===== src/rtl/vend_pkg.sv =====
// Shared types and constants for the coin scheduler: slot indices, FSM states,
// widths, and the fixed 5 > 2 > 1 issue-priority helper.
package vend_pkg;

  localparam int unsigned NSLOT   = 3;
  localparam int unsigned SLOT1   = 0;
  localparam int unsigned SLOT2   = 1;
  localparam int unsigned SLOT5   = 2;
  localparam int unsigned STOCK_W = 8;
  localparam int unsigned CNT_W   = 2;
  localparam int unsigned GAP_W   = 4;

  typedef enum logic [1:0] {
    ST_IDLE  = 2'd0,
    ST_ISSUE = 2'd1,
    ST_GAP   = 2'd2
  } state_t;

  // One-hot pick of the highest-value slot that has a coin available.
  function automatic logic [NSLOT-1:0] pick_slot(input logic [NSLOT-1:0] avail);
    logic [NSLOT-1:0] sel;
    sel = '0;
    if (avail[SLOT5])      sel[SLOT5] = 1'b1;
    else if (avail[SLOT2]) sel[SLOT2] = 1'b1;
    else if (avail[SLOT1]) sel[SLOT1] = 1'b1;
    return sel;
  endfunction

endpackage


===== src/rtl/coin_pend_ctr.sv =====
// Per-slot saturating pending-coin counter. A coin that cannot be accepted
// raises a one-cycle registered reject on the following cycle.
module coin_pend_ctr
  import vend_pkg::*;
#(
  parameter int unsigned PEND_MAX = 3
) (
  input  logic             clk,
  input  logic             rst_n,
  input  logic             coin,
  input  logic             dec,
  input  logic             blocked,
  output logic [CNT_W-1:0] count,
  output logic             reject
);

  logic accept;

  assign accept = coin && !blocked && (count != CNT_W'(PEND_MAX));

  // Increment and decrement in the same cycle cancel out.
  always_ff @(posedge clk or negedge rst_n) begin
    if (!rst_n) begin
      count  <= '0;
      reject <= 1'b0;
    end else begin
      reject <= coin && !accept;
      if (accept && !dec)
        count <= count + CNT_W'(1);
      else if (dec && !accept)
        count <= count - CNT_W'(1);
    end
  end

endmodule


===== src/rtl/coin_scheduler.sv =====
// Coin scheduler: buffers coin-sensor pulses per slot and re-issues them one at
// a time with an enforced idle gap, and tracks soda stock and dispense requests.
module coin_scheduler
  import vend_pkg::*;
#(
  parameter int unsigned GAP        = 2,
  parameter int unsigned SODA_STOCK = 15,
  parameter int unsigned PEND_MAX   = 3
) (
  input  logic               clk,
  input  logic               rst_n,
  input  logic               coin1_i,
  input  logic               coin2_i,
  input  logic               coin5_i,
  input  logic               soda_i,
  input  logic               disp_ack_i,
  input  logic               refill_i,
  output logic               in1_o,
  output logic               in2_o,
  output logic               in5_o,
  output logic               disp_req_o,
  output logic [NSLOT-1:0]   reject_o,
  output logic [STOCK_W-1:0] stock_o,
  output logic               empty_o
);

  state_t             state_q, state_d;
  logic [GAP_W-1:0]   gap_q, gap_d;
  logic [NSLOT-1:0]   in_q, in_d;
  logic [NSLOT-1:0]   avail;
  logic               start;
  logic [CNT_W-1:0]   cnt [NSLOT];
  logic [STOCK_W-1:0] stock_q, stock_d;
  logic               empty_q, disp_req_q, ack_q;

  coin_pend_ctr #(.PEND_MAX(PEND_MAX)) u_slot1 (
    .clk(clk), .rst_n(rst_n), .coin(coin1_i), .dec(in_q[SLOT1]),
    .blocked(empty_q), .count(cnt[SLOT1]), .reject(reject_o[SLOT1])
  );
  coin_pend_ctr #(.PEND_MAX(PEND_MAX)) u_slot2 (
    .clk(clk), .rst_n(rst_n), .coin(coin2_i), .dec(in_q[SLOT2]),
    .blocked(empty_q), .count(cnt[SLOT2]), .reject(reject_o[SLOT2])
  );
  coin_pend_ctr #(.PEND_MAX(PEND_MAX)) u_slot5 (
    .clk(clk), .rst_n(rst_n), .coin(coin5_i), .dec(in_q[SLOT5]),
    .blocked(empty_q), .count(cnt[SLOT5]), .reject(reject_o[SLOT5])
  );

  // A coin being issued this cycle no longer counts as available.
  always_comb begin
    for (int k = 0; k < int'(NSLOT); k++)
      avail[k] = (cnt[k] != '0) && !(in_q[k] && (cnt[k] == CNT_W'(1)));
  end

  always_ff @(posedge clk or negedge rst_n) begin
    if (!rst_n) begin
      state_q <= ST_IDLE;
      gap_q   <= '0;
      in_q    <= '0;
    end else begin
      state_q <= state_d;
      gap_q   <= gap_d;
      in_q    <= in_d;
    end
  end

  // Once the gap is served, go straight back to ISSUE if work is waiting.
  always_comb begin
    state_d = state_q;
    gap_d   = gap_q;
    in_d    = '0;
    start   = (|avail) && !disp_req_q;
    unique case (state_q)
      ST_IDLE: begin
        if (start) begin
          state_d = ST_ISSUE;
          in_d    = pick_slot(avail);
        end
      end
      ST_ISSUE: begin
        if (GAP != 0) begin
          state_d = ST_GAP;
          gap_d   = GAP_W'(GAP - 1);
        end else if (start) begin
          state_d = ST_ISSUE;
          in_d    = pick_slot(avail);
        end else begin
          state_d = ST_IDLE;
        end
      end
      ST_GAP: begin
        if (gap_q != '0) begin
          gap_d = gap_q - GAP_W'(1);
        end else if (start) begin
          state_d = ST_ISSUE;
          in_d    = pick_slot(avail);
        end else begin
          state_d = ST_IDLE;
        end
      end
      default: state_d = ST_IDLE;
    endcase
  end

  always_comb begin
    stock_d = stock_q;
    if (refill_i)
      stock_d = STOCK_W'(SODA_STOCK);
    else if (soda_i && (stock_q != '0))
      stock_d = stock_q - STOCK_W'(1);
  end

  // Acknowledge takes effect one edge after it is sampled; a new vend wins.
  always_ff @(posedge clk or negedge rst_n) begin
    if (!rst_n) begin
      stock_q    <= STOCK_W'(SODA_STOCK);
      empty_q    <= 1'b0;
      disp_req_q <= 1'b0;
      ack_q      <= 1'b0;
    end else begin
      stock_q <= stock_d;
      empty_q <= (stock_d == '0);
      ack_q   <= disp_ack_i;
      if (soda_i)
        disp_req_q <= 1'b1;
      else if (ack_q)
        disp_req_q <= 1'b0;
    end
  end

  assign in1_o      = in_q[SLOT1];
  assign in2_o      = in_q[SLOT2];
  assign in5_o      = in_q[SLOT5];
  assign disp_req_o = disp_req_q;
  assign stock_o    = stock_q;
  assign empty_o    = empty_q;

endmodule

===== config.mk =====
export PLATFORM = asap7
export DESIGN_NAME = coin_scheduler
export DESIGN_NICKNAME = d
export VERILOG_FILES = /design/src/rtl/vend_pkg.sv /design/src/rtl/coin_pend_ctr.sv /design/src/rtl/coin_scheduler.sv
export SDC_FILE = /design/constraint.sdc
export NUM_CORES = 1
export LEC_CHECK = 0
export BUFFER_PORTS_ARGS = -buffer_cell BUFx2_ASAP7_75t_R
export CAP_MARGIN = 5
export CORE_UTILIZATION = 40
export CORNER = TC
export DETAILED_ROUTE_END_ITERATION = 8
export GPL_TIMING_DRIVEN = 0
export SYNTH_ARGS = -nofsm -noshare
export SYNTH_HDL_FRONTEND = slang
export SYNTH_HIERARCHICAL = 1
export SYNTH_MINIMUM_KEEP_SIZE = 0
export SYNTH_SLANG_ARGS = --single-unit

===== constraint.sdc =====
# times in ps, capacitances in fF
create_clock -name clk -period 430 [get_ports clk]
set_input_delay 86 -clock clk [delete_from_list [all_inputs] [get_ports clk]]
set_output_delay 86 -clock clk [all_outputs]
set_load 5 [all_outputs]

Yosys cells after proc, flatten, opt, wreduce, memory -nomap -nowiden
Index checks and enable logic that the tools add are counted.
Widths: inputs -> output; s select.
{ "word_totals": {"ff_bits": 29, "inputBits": 8, "output_inout_bits": 16, "word_cells": 105} }
{ "op_classes": {"add_sub_neg": 8, "eq_ne": 11, "n_mux": 24, "reduce_logical": 49} }
{ "op_table": {"columns": ["op", "n"], "rows": [
  ["$logic_and 1x1->1", 23],
  ["$mux 2", 9],
  ["$mux 8", 2],
  ["$reduce_bool 2->1", 8],
  ["$ne 2x2->1 const B", 6],
  ["$logic_not 1->1", 11],
  ["$eq 2x1->1 const B", 4],
  ["$logic_not 8->1", 1],
  ["$pmux 4 s2", 1],
  ["$reduce_bool 8->1", 1],
  ["$sub 8x1->8 const B", 1],
  ["$mux 1", 7],
  ["$add 2x1->2 const B", 3],
  ["$mux 3", 2],
  ["$pmux 2 s3", 1],
  ["$pmux 3 s2", 1],
  ["$sub 2x1->2 const B", 3],
  ["$mux 4", 1],
  ["$reduce_and 2->1", 2],
  ["$reduce_bool 4->1", 1],
  ["$sub 4x1->4 const B", 1],
  ["$reduce_or 3->1", 1],
  ["$eq 2x2->1 const B", 1],
  ["$logic_not 2->1", 1]
]} }

Logic depth before layout (Yosys ltp)
Gate-level depths: netlist of the first run.
{ "depth": {"ltp_word": 10, "depth_mapped": 7} }

Modules after synthesis
Netlist of the first run, hierarchy kept.
{ "modules_own_cells": {"columns": ["module", "instances", "cells_per_inst", "area_each_um2", "seq_area_each_um2"], "rows": [
  ["coin_scheduler", 1, 107, 15.134, 7.582],
  ["coin_pend_ctr", 3, 20, 2.712, 1.137]
]} }

Worst setup path before layout of the first run
OpenSTA, ideal clock, no wires.
{ "synth_path": {"path_type": "register to register", "start": "register stock_q[0] (netlist: stock_o[0])", "end": "register empty_q (netlist: empty_o)", "arrival_time_ps": 238.2, "required_ps": 407.4, "slack_ps": 169.3, "stages_incl_launch_ff": 7, "n_path_buf": 1, "cell_sequence": "DFFASRHQNx1 BUFx6f AND4x2 AOI21x1 XNOR2x1 OR5x1 NOR3x1"} }
{ "synth_between": {"elab_chain_len": 5} }
{ "synth_lines": {"columns": ["item", "line", "rtl"], "rows": [
  ["start: declaration", "coin_scheduler.sv:33", "logic [STOCK_W-1:0] stock_q, stock_d;"],
  ["start signal: assignment", "coin_scheduler.sv:116", "stock_q <= STOCK_W'(SODA_STOCK);"],
  ["start signal: assignment", "coin_scheduler.sv:121", "stock_q <= stock_d;"],
  ["branches (longest 2 deep; another with $sub 8x1->8)", null, null],
  ["$mux 8 (*)", "coin_scheduler.sv:109", "else if (soda_i && (stock_q != '0))"],
  ["$mux 8 (*)", "coin_scheduler.sv:107", "if (refill_i)"],
  ["$logic_not 8->1 (*)", "coin_scheduler.sv:122", "empty_q <= (stock_d == '0);"],
  ["end signal: assignment", "coin_scheduler.sv:122", null],
  ["end: declaration", "coin_scheduler.sv:34", "logic empty_q, disp_req_q, ack_q;"]
]} }
Mark *: on every way between the ends.
A chain may end at the register's enable or synchronous reset.

Worst setup path in the final report of the first run
Ends and elaborated chain as after synthesis.

==> flow_metrics.env, run 1 <==
export IMPL_power_density_nw_per_um2=7230
export IMPL_gp_congestion=0.576
export IMPL_drive_gt1_share_pct=33.6
export IMPL_io_buffers=23
export IMPL_tightest_slew_ps=138
export IMPL_initial_utilization_pct=42.2
export IMPL_die_area_um2=92.7
export IMPL_rsz0062_at_grt="no"
export IMPL_critPathBufInv=1
export IMPL_gr_total_overflow=0
export IMPL_synth_area_leaders="DFFASRHQNx1 47%, INVx1 5.6%, AO21x1 4.5%"
export IMPL_fin_crit_sh_pct=63.6
export IMPL_ios=24
export IMPL_grt_pass1_wl_um=647
export IMPL_yosysWarningCount=35
export IMPL_crit_slowest_cell="DFFASRHQNx1"
export IMPL_cts_tree="built"
export IMPL_syn_to_final_growth_pct=22.6
export IMPL_vias_per_cell=5.58
export IMPL_post_drt_wl_per_cell_um=1.37
export IMPL_wl_m3_um=201
export IMPL_cp_arrival_ps=305
export IMPL_clockBufferDepth=2
export IMPL_path_cells="BUFx6f -> AND4x2 -> AOI21x1 -> XNOR2x1 -> OR5x1 -> NOR3x1"
export IMPL_endpoint_kind="flop"
export IMPL_fin_util_pct=51.8
export IMPL_rows=27
export IMPL_dpl_cell_count=269
export IMPL_syn_mean_instance_area_um2=0.139
export IMPL_cpPeakStageDelay_ps=63
export IMPL_p_leak_nw=22.3
export IMPL_die_h_um=9.63
export IMPL_path_class="reg -> reg"
export IMPL_drt_pass1_iter_count=2
export IMPL_path_max_fanout=6
export IMPL_drt_iter0_drc=21
export IMPL_slew_viol_final=0
export IMPL_setup_viol=0
export IMPL_status="completed"
export IMPL_synth_seq_cells=29
export IMPL_fin_cells=277
export IMPL_synth_top_area_share_pct=47.2
export IMPL_required_ps=462
export IMPL_hold_violations=0
export IMPL_drc=0
export IMPL_wl_m4_um=25
export IMPL_synth_cell_types=28
export IMPL_ys_top_cells_by_count="30 x INVx1, 29 x DFFASRHQNx1, 12 x AO21x1, 11 x AND3x1, 8 x OA21x2"
export IMPL_synth_flop_cell="DFFASRHQNx1"
export IMPL_worstSetupStartpointType="flop"
export IMPL_cts_max_level=2
export IMPL_grt_pass1_vias=1507
export IMPL_period_needed_ps=273
export IMPL_cts_made_buffers=5
export IMPL_final_antenna_net_count=0
export IMPL_clk_latency_ps=49
export IMPL_ir_drop_v=0.00161
export IMPL_async_flop_share_pct=100
export IMPL_clk_pin_slew_ps=27
export IMPL_wirelength_um=380
export IMPL_wl_m2_um=141
export IMPL_ctsHoldBuffers=0
export IMPL_antenna_cells=0
export IMPL_nNetsFinal=230
export IMPL_worstHoldPathType="in -> reg"
export IMPL_cts_resized=0
export IMPL_grt_start_max_net_pins=30
export IMPL_gr_usage_all_layers_pct=5.62
export IMPL_maxCapViolCount=0
export IMPL_vias=1545
export IMPL_cts_sinks=29
export IMPL_coreArea_um2=55.1
export IMPL_dpl_hpwl_um=294
export IMPL_finalClockSkew_ps=4.22
export IMPL_yosysSeqAreaShare_pct=47.2
export IMPL_synth_area_um2=23.3
export IMPL_finalSetupTns_ps=0
export IMPL_synth_cells=167
export IMPL_crit_family="simple AND/OR/NAND/NOR gates"
export IMPL_post_cts_setup_buffers=0
export IMPL_cts_root_buffer="BUFx2"
export IMPL_fmax_mhz=3660
export IMPL_yosys_area_top_type="DFFASRHQNx1"
export IMPL_die_width_um=9.63
export IMPL_synth_most_common_cell="INVx1"
export IMPL_finalPower_mw=0.206
export IMPL_relSlewSlack_pct=56.8
state kept, by name, summed over array words and instances (netlist names), 2 cells and up:
signal and flops:
u_slot5/count 2, u_slot1/count 2, in_q 3, state_q 2
stock_o 8, u_slot2/count 2, gap_q 4
layer usage:
metal  GRT usage (%)  share of wire [%]  vias to the layer above
M7                 0                  0                        -
M6                 0                  0                        0
M5              1.94                2.9                        0
M4              2.58                6.6                       14
M3              12.0                 53                       48
M2              10.9                 37                      872
M1                 -                  -                      611
logic make-up after synthesis:
logic type	Yosys count	share of synthesized area (%)
AND/OR/NAND/NOR	54	22.4
buffers and inverters	41	10.5
AO/OA/AOI/OAI	32	14.0
flip-flops	29	47.2
XOR/XNOR	7	5.08
other	4	0.752
cell type report:
cell class	count	area, um^2
tie cells	29	1.27
plain buffers	5	0.437
flip-flops and latches	29	11.0
fillers	302	26.6
well taps	54	1.57
clock buffers	8	0.919
inverters	36	2.01
repair buffers	23	1.68
multi-input cells	93	9.65
power by group:
| group | internal (mW) | total (mW) | switching, mW |
|---|---|---|---|
| Combinational | 0.0281 | 0.0587 | 0.0305 |
| Sequential | 0.0728 | 0.0838 | 0.0110 |
| Clock | 0.0369 | 0.0640 | 0.0270 |
| Total | 0.138 | 0.206 | 0.0685 |
metrics by stage:
| stage | setup slack [ps] | hold WS (ps) | instance area (um^2) |
|---|---|---|---|
| floorplan | 169 | 59.3 | 24.4 |
| global route | 149 | 29.0 | 28.5 |
| global placement | 158 | 60.6 | 27.6 |
| finish | 157 | 34.5 | 28.5 |
| detailed placement | 155 | 60.8 | 27.6 |
| CTS | 155 | 31.3 | 28.5 |
worst paths after layout:
check                            from              to  slack (ps)  cells after the start
min reg2reg                     ack_q      disp_req_o          59                      1
max in group asynchronous       rst_n      stock_o[1]         308                      1
min                        disp_ack_i           ack_q          35                      1
max                        stock_o[0]         empty_o         157                      6
min in group asynchronous       rst_n  u_slot5/reject          54                      1
max reg2reg                stock_o[0]         empty_o         157                      6
layout by cell type, fill, tap and decap left out:
cell          n
AO21x1       12
AND2x2        7
OR5x1         1
BUFx6f        1
INVx4         3
NAND3x1       1
NAND2x1       6
OR3x2         3
OA22x2        1
INVx1        30
OAI21x1       2
NOR3x1        1
BUFx10        1
AO21x2        3
XNOR2x1       4
AOI21x1       6
AND4x2        5
BUFx2        32
INVx8         3
AND5x1        2
NOR2x1        5
AND3x1       11
XNOR2x2       3
OR2x2         3
OR3x1         4
AND4x1        5
DFFASRHQNx1  29
TIEHIx1      29
OA21x2        8
BUFx8         2
worst reg2reg max path, stage delays in order, from the launching register on:
cell	delay, ps
DFFASRHQNx1	63
BUFx6f	23
AND4x2	48
AOI21x1	26
XNOR2x1	28
OR5x1	52
NOR3x1	16
No activity file was read; power rests on OpenSTA's default activity.
==> inputs of run 2 (changes only) <==
clock period = 220 ps   (was 430 ps; I/O delays follow)
==> flow_metrics.env, run 2 (same netlist as run 1, synthesis figures left out) <==
export IMPL_dpl_cell_count=269
export IMPL_worstHoldPathType="in -> reg"
export IMPL_antenna_cells=0
export IMPL_cp_arrival_ps=281
export IMPL_cts_max_level=2
export IMPL_largest_register_ffs=8
export IMPL_combPwrFrac_pct=34.5
export IMPL_p_sw_share_pct=33.4
export IMPL_drt_iter0_drc=26
export IMPL_finalClockSkew_ps=4.45
export IMPL_vias=1714
export IMPL_ir_drop_v=0.00367
export IMPL_finalSetupTns_ps=-67.1
export IMPL_vias_per_cell=5.58
export IMPL_clockBufferDepth=2
export IMPL_status="complete, but fails checks"
export IMPL_relSlewSlack_pct=57.1
export IMPL_internal_power_mw=0.280
export IMPL_fin_crit_sh_pct=113
export IMPL_hold_violations=0
export IMPL_power_density_nw_per_um2=13200
export IMPL_clk_pin_slew_ps=27
export IMPL_clk_latency_ps=50
export IMPL_ios=24
export IMPL_wl_m4_um=29
export IMPL_maxCapViolCount=0
export IMPL_gr_total_overflow=0
export IMPL_cts_root_buffer="BUFx2"
export IMPL_fin_ws_ps=-29.0
export IMPL_fmax_mhz=4020
export IMPL_drc=0
export IMPL_coreArea_um2=55.1
export IMPL_clockPowerShare_pct=28.5
export IMPL_drive_gt1_share_pct=47.0
export IMPL_initial_utilization_pct=42.2
export IMPL_setup_viol=4
export IMPL_drt_pass1_iter_count=2
export IMPL_die_area_um2=92.7
export IMPL_period_needed_ps=249
export IMPL_design_area_um2=31.9
export IMPL_rsz0062_at_grt="yes"
export IMPL_fin_util_pct=57.9
export IMPL_grt_pass1_wl_um=669
export IMPL_post_drt_wl_per_cell_um=1.41
export IMPL_final_cell_mix="38 x BUFx3, 29 x DFFASRHQNx1, 29 x TIEHIx1, 20 x INVx1, 20 x BUFx2"
export IMPL_pre_cts_ws_ps=-47.5
export IMPL_die_width_um=9.63
export IMPL_cts_sinks=29
export IMPL_required_ps=252
export IMPL_place_area_um2=27.8
export IMPL_final_common_cell="BUFx3"
export IMPL_final_antenna_net_count=0
export IMPL_syn_to_final_growth_pct=37.2
export IMPL_slew_viol_final=0
export IMPL_fin_cells=307
export IMPL_gp_congestion=0.589
export IMPL_pwr_share_seq_pct=37.1
export IMPL_rows=27
export IMPL_tightest_slew_ps=137
export IMPL_cts_tree="built"
export IMPL_hold_ws_ps=8.56
export IMPL_wirelength_um=432
export IMPL_worstSetupStartpointType="flop"
export IMPL_grt_start_max_net_pins=30
export IMPL_cts_made_buffers=5
export IMPL_nNetsFinal=260
export IMPL_dpl_hpwl_um=294
export IMPL_violations="setup timing"
export IMPL_die_h_um=9.63
export IMPL_endpoint_kind="flop"
export IMPL_path_class="reg -> reg"
export IMPL_gr_usage_all_layers_pct=5.82
export IMPL_p_leak_nw=30.3
export IMPL_wl_m3_um=235
export IMPL_io_buffers=23
export IMPL_grt_pass1_vias=1604
export IMPL_wl_m2_um=154
export IMPL_p_switching_mw=0.140
export IMPL_finalPower_mw=0.420
export IMPL_path_max_fanout=5
## run 2: cell count changes in the layout (fill, tap and decap cells not counted), moves of 2 or more
cell    delta
INVx1     -10
BUFx2     -12
AND3x1     -2
BUFx6f     +5
BUFx3     +38
INVx2      +9
BUFx8      -2
## run 2: worst paths after layout
| path | start | to | slack, ps | depth (start not counted) |
|---|---|---|---|---|
| worst max-delay path | stock_o[4] | empty_o | -29 | 5 |
| worst min-delay path | disp_ack_i | ack_q | 9 | 2 |
| worst max register to register | stock_o[4] | empty_o | -29 | 5 |
| worst min register to register | ack_q | disp_req_o | 59 | 1 |
| max in group asynchronous | rst_n | stock_o[1] | 141 | 1 |
| min in group asynchronous | rst_n | u_slot5/reject | 11 | 1 |
## run 2: timing repair
item / CTS / global route
hold buffers: 1 / 0
setup buffers: 21 / 12
endpoints found under the setup margin: 17 / 19
endpoints found under the hold margin: 1 / 0
gates resized for setup: 20 / 17
pin swaps: 9 / 10
## run 2: final cells by class
type                       count  area (um^2)
fill                         292         23.2
clock buffer                   8        0.846
buffer                         1       0.0729
inverter                      36         2.17
sequential                    29         11.0
tie                           29         1.27
tap                           54         1.57
multi-input combinational     93         9.86
timing repair buffer          57         5.15
## run 2: power groups by stage
stage               clock, mW  sequential [mW]  combinational (mW)
global placement            0            0.167               0.113
finish                  0.120            0.156               0.145
detailed placement          0            0.167               0.115
global route            0.127            0.157               0.150
CTS                     0.122            0.156               0.141
floorplan                   0            0.165              0.0960
## run 2: per-layer routing
metal	global-route usage, %	part of all wire, %	up-vias
M7	0	0	-
M4	2.58	6.7	15
M5	2.08	2.8	0
M1	-	-	670
M6	0	0	0
M3	12.8	54	65
M2	10.9	36	964
## run 2: worst max-delay path, cell delays in order, from the launching register on
cell,delay [ps]
DFFASRHQNx1,75
AND4x1,44
AOI21x1,22
AND2x2,28
OR5x1,50
NOR3x1,13
==> inputs of run 3 (changes only) <==
BUFFER_PORTS_ARGS = not set   (was -buffer_cell BUFx2_ASAP7_75t_R)
DONT_BUFFER_PORTS = 1   (was not set)
clock period = 200 ps   (was 220 ps; I/O delays follow)
==> flow_metrics.env, run 3 (same netlist as run 1, synthesis figures left out) <==
export IMPL_status="complete, but fails checks"
export IMPL_violations="hold timing, setup timing"
export IMPL_clk_pin_slew_ps=29
export IMPL_final_cell_mix="33 x BUFx3, 29 x DFFASRHQNx1, 29 x TIEHIx1, 16 x BUFx2, 15 x INVx1"
export IMPL_nNetsFinal=250
export IMPL_die_h_um=9.63
export IMPL_cts_tree="built"
export IMPL_pre_cts_ws_ps=-65.5
export IMPL_ir_drop_v=0.00385
export IMPL_cts_made_buffers=5
export IMPL_cp_arrival_ps=278
export IMPL_rows=27
export IMPL_antenna_cells=0
export IMPL_ios=24
export IMPL_finalClockSkew_ps=4.50
export IMPL_ff2ff_setup_slack_ps=-45
export IMPL_syn_to_final_growth_pct=36.8
export IMPL_fmax_mhz=4080
export IMPL_worstHoldPathType="in -> reg"
export IMPL_final_common_cell="BUFx3"
export IMPL_grt_start_max_net_pins=30
export IMPL_drc=0
export IMPL_path_max_fanout=5
export IMPL_worstRegToRegCells=5
export IMPL_vias_per_cell=5.54
export IMPL_post_drt_wl_per_cell_um=1.46
export IMPL_setup_viol=16
export IMPL_initial_utilization_pct=42.2
export IMPL_worstSetupStartpointType="flop"
export IMPL_largest_register_ffs=8
export IMPL_slew_viol_final=0
export IMPL_cts_root_buffer="BUFx2"
export IMPL_path_class="reg -> reg"
export IMPL_clk_latency_ps=50
export IMPL_hold_violations=3
export IMPL_clockBufferDepth=2
export IMPL_power_density_nw_per_um2=14800
export IMPL_die_width_um=9.63
export IMPL_p_leak_nw=30.0
export IMPL_vias=1644
export IMPL_finalPower_mw=0.471
export IMPL_drt_iter0_drc=29
export IMPL_cts_max_level=2
export IMPL_io_buffers=0
export IMPL_gr_usage_all_layers_pct=6.12
export IMPL_final_antenna_net_count=0
export IMPL_gp_congestion=0.543
export IMPL_relSlewSlack_pct=58.3
export IMPL_fin_ws_ps=-45.4
export IMPL_cts_sinks=29
export IMPL_drt_pass1_iter_count=4
export IMPL_wirelength_um=434
export IMPL_grt_pass1_vias=1616
export IMPL_rsz0062_at_grt="yes"
export IMPL_dpl_hpwl_um=275
export IMPL_coreArea_um2=55.1
export IMPL_tightest_slew_ps=133
export IMPL_gr_total_overflow=0
export IMPL_required_ps=232
export IMPL_period_needed_ps=245
export IMPL_grt_pass1_wl_um=707
export IMPL_hold_depth=1
export IMPL_hold_ws_ps=-20.5
export IMPL_die_area_um2=92.7
export IMPL_fin_crit_sh_pct=123
export IMPL_drive_gt1_share_pct=48.6
export IMPL_maxCapViolCount=0
export IMPL_endpoint_kind="flop"
-- run 3: metrics by stage --
step / util (%) / area (um^2) / TNS [ps] / hold WS, ps / std cells
final: 57.8 / 31.8 / -202 / -20.5 / 297
after global routing: 57.8 / 31.8 / -314 / -23.4 / 297
after global placement: 47.4 / 26.1 / -376 / 16.5 / 246
after CTS: 56.2 / 31.0 / -245 / -22.2 / 292
after floorplan: - / 24.5 / -258 / 13.3 / 192
after detailed placement: 47.4 / 26.1 / -420 / 16.3 / 246
-- run 3: worst max-delay path: stages, from the launching register on --
cell	delay (ps)
DFFASRHQNx1	68
AND4x2	49
AND3x4	33
OAI21x1	10
OR5x1	51
NOR3x1	16
-- run 3: layout make-up --
cell class	instances	area (um^2)
Multi-Input combinational cell	93	10.3
Sequential cell	29	11.0
Buffer	2	0.160
Tie cell	29	1.27
Inverter	36	2.48
Clock buffer	8	0.919
Fill cell	290	23.3
Timing Repair Buffer	46	4.11
Tap cell	54	1.57
-- run 3: worst paths after layout --
path                            start             end
min                          refill_i      stock_o[6]
min reg2reg                     ack_q      disp_req_o
max                        stock_o[0]         empty_o
max in group asynchronous       rst_n      stock_o[2]
min in group asynchronous       rst_n  u_slot2/reject
max reg2reg                stock_o[0]         empty_o
-- run 3: repair_timing --
item	CTS	global route
endpoints found under the setup margin	30	25
setup buffers	31	5
hold buffers	9	1
resized for setup	34	10
endpoints found under the hold margin	38	4
pin swaps	14	18
-- run 3: power breakdown --
group	total, mW	internal [mW]	switching, mW
Clock	0.140	0.0794	0.0602
Combinational	0.162	0.0797	0.0825
Sequential	0.169	0.156	0.0127
Total	0.471	0.316	0.155
-- run 3: layer usage --
metal  global-route usage [%]  wire, um  vias to the layer above
M2                       11.7       147                      915
M4                       3.04        38                       17
M3                       13.1       234                       63
M5                       1.89        14                        0
M1                          -         -                      649
M7                          0         0                        -
M6                          0         0                        0
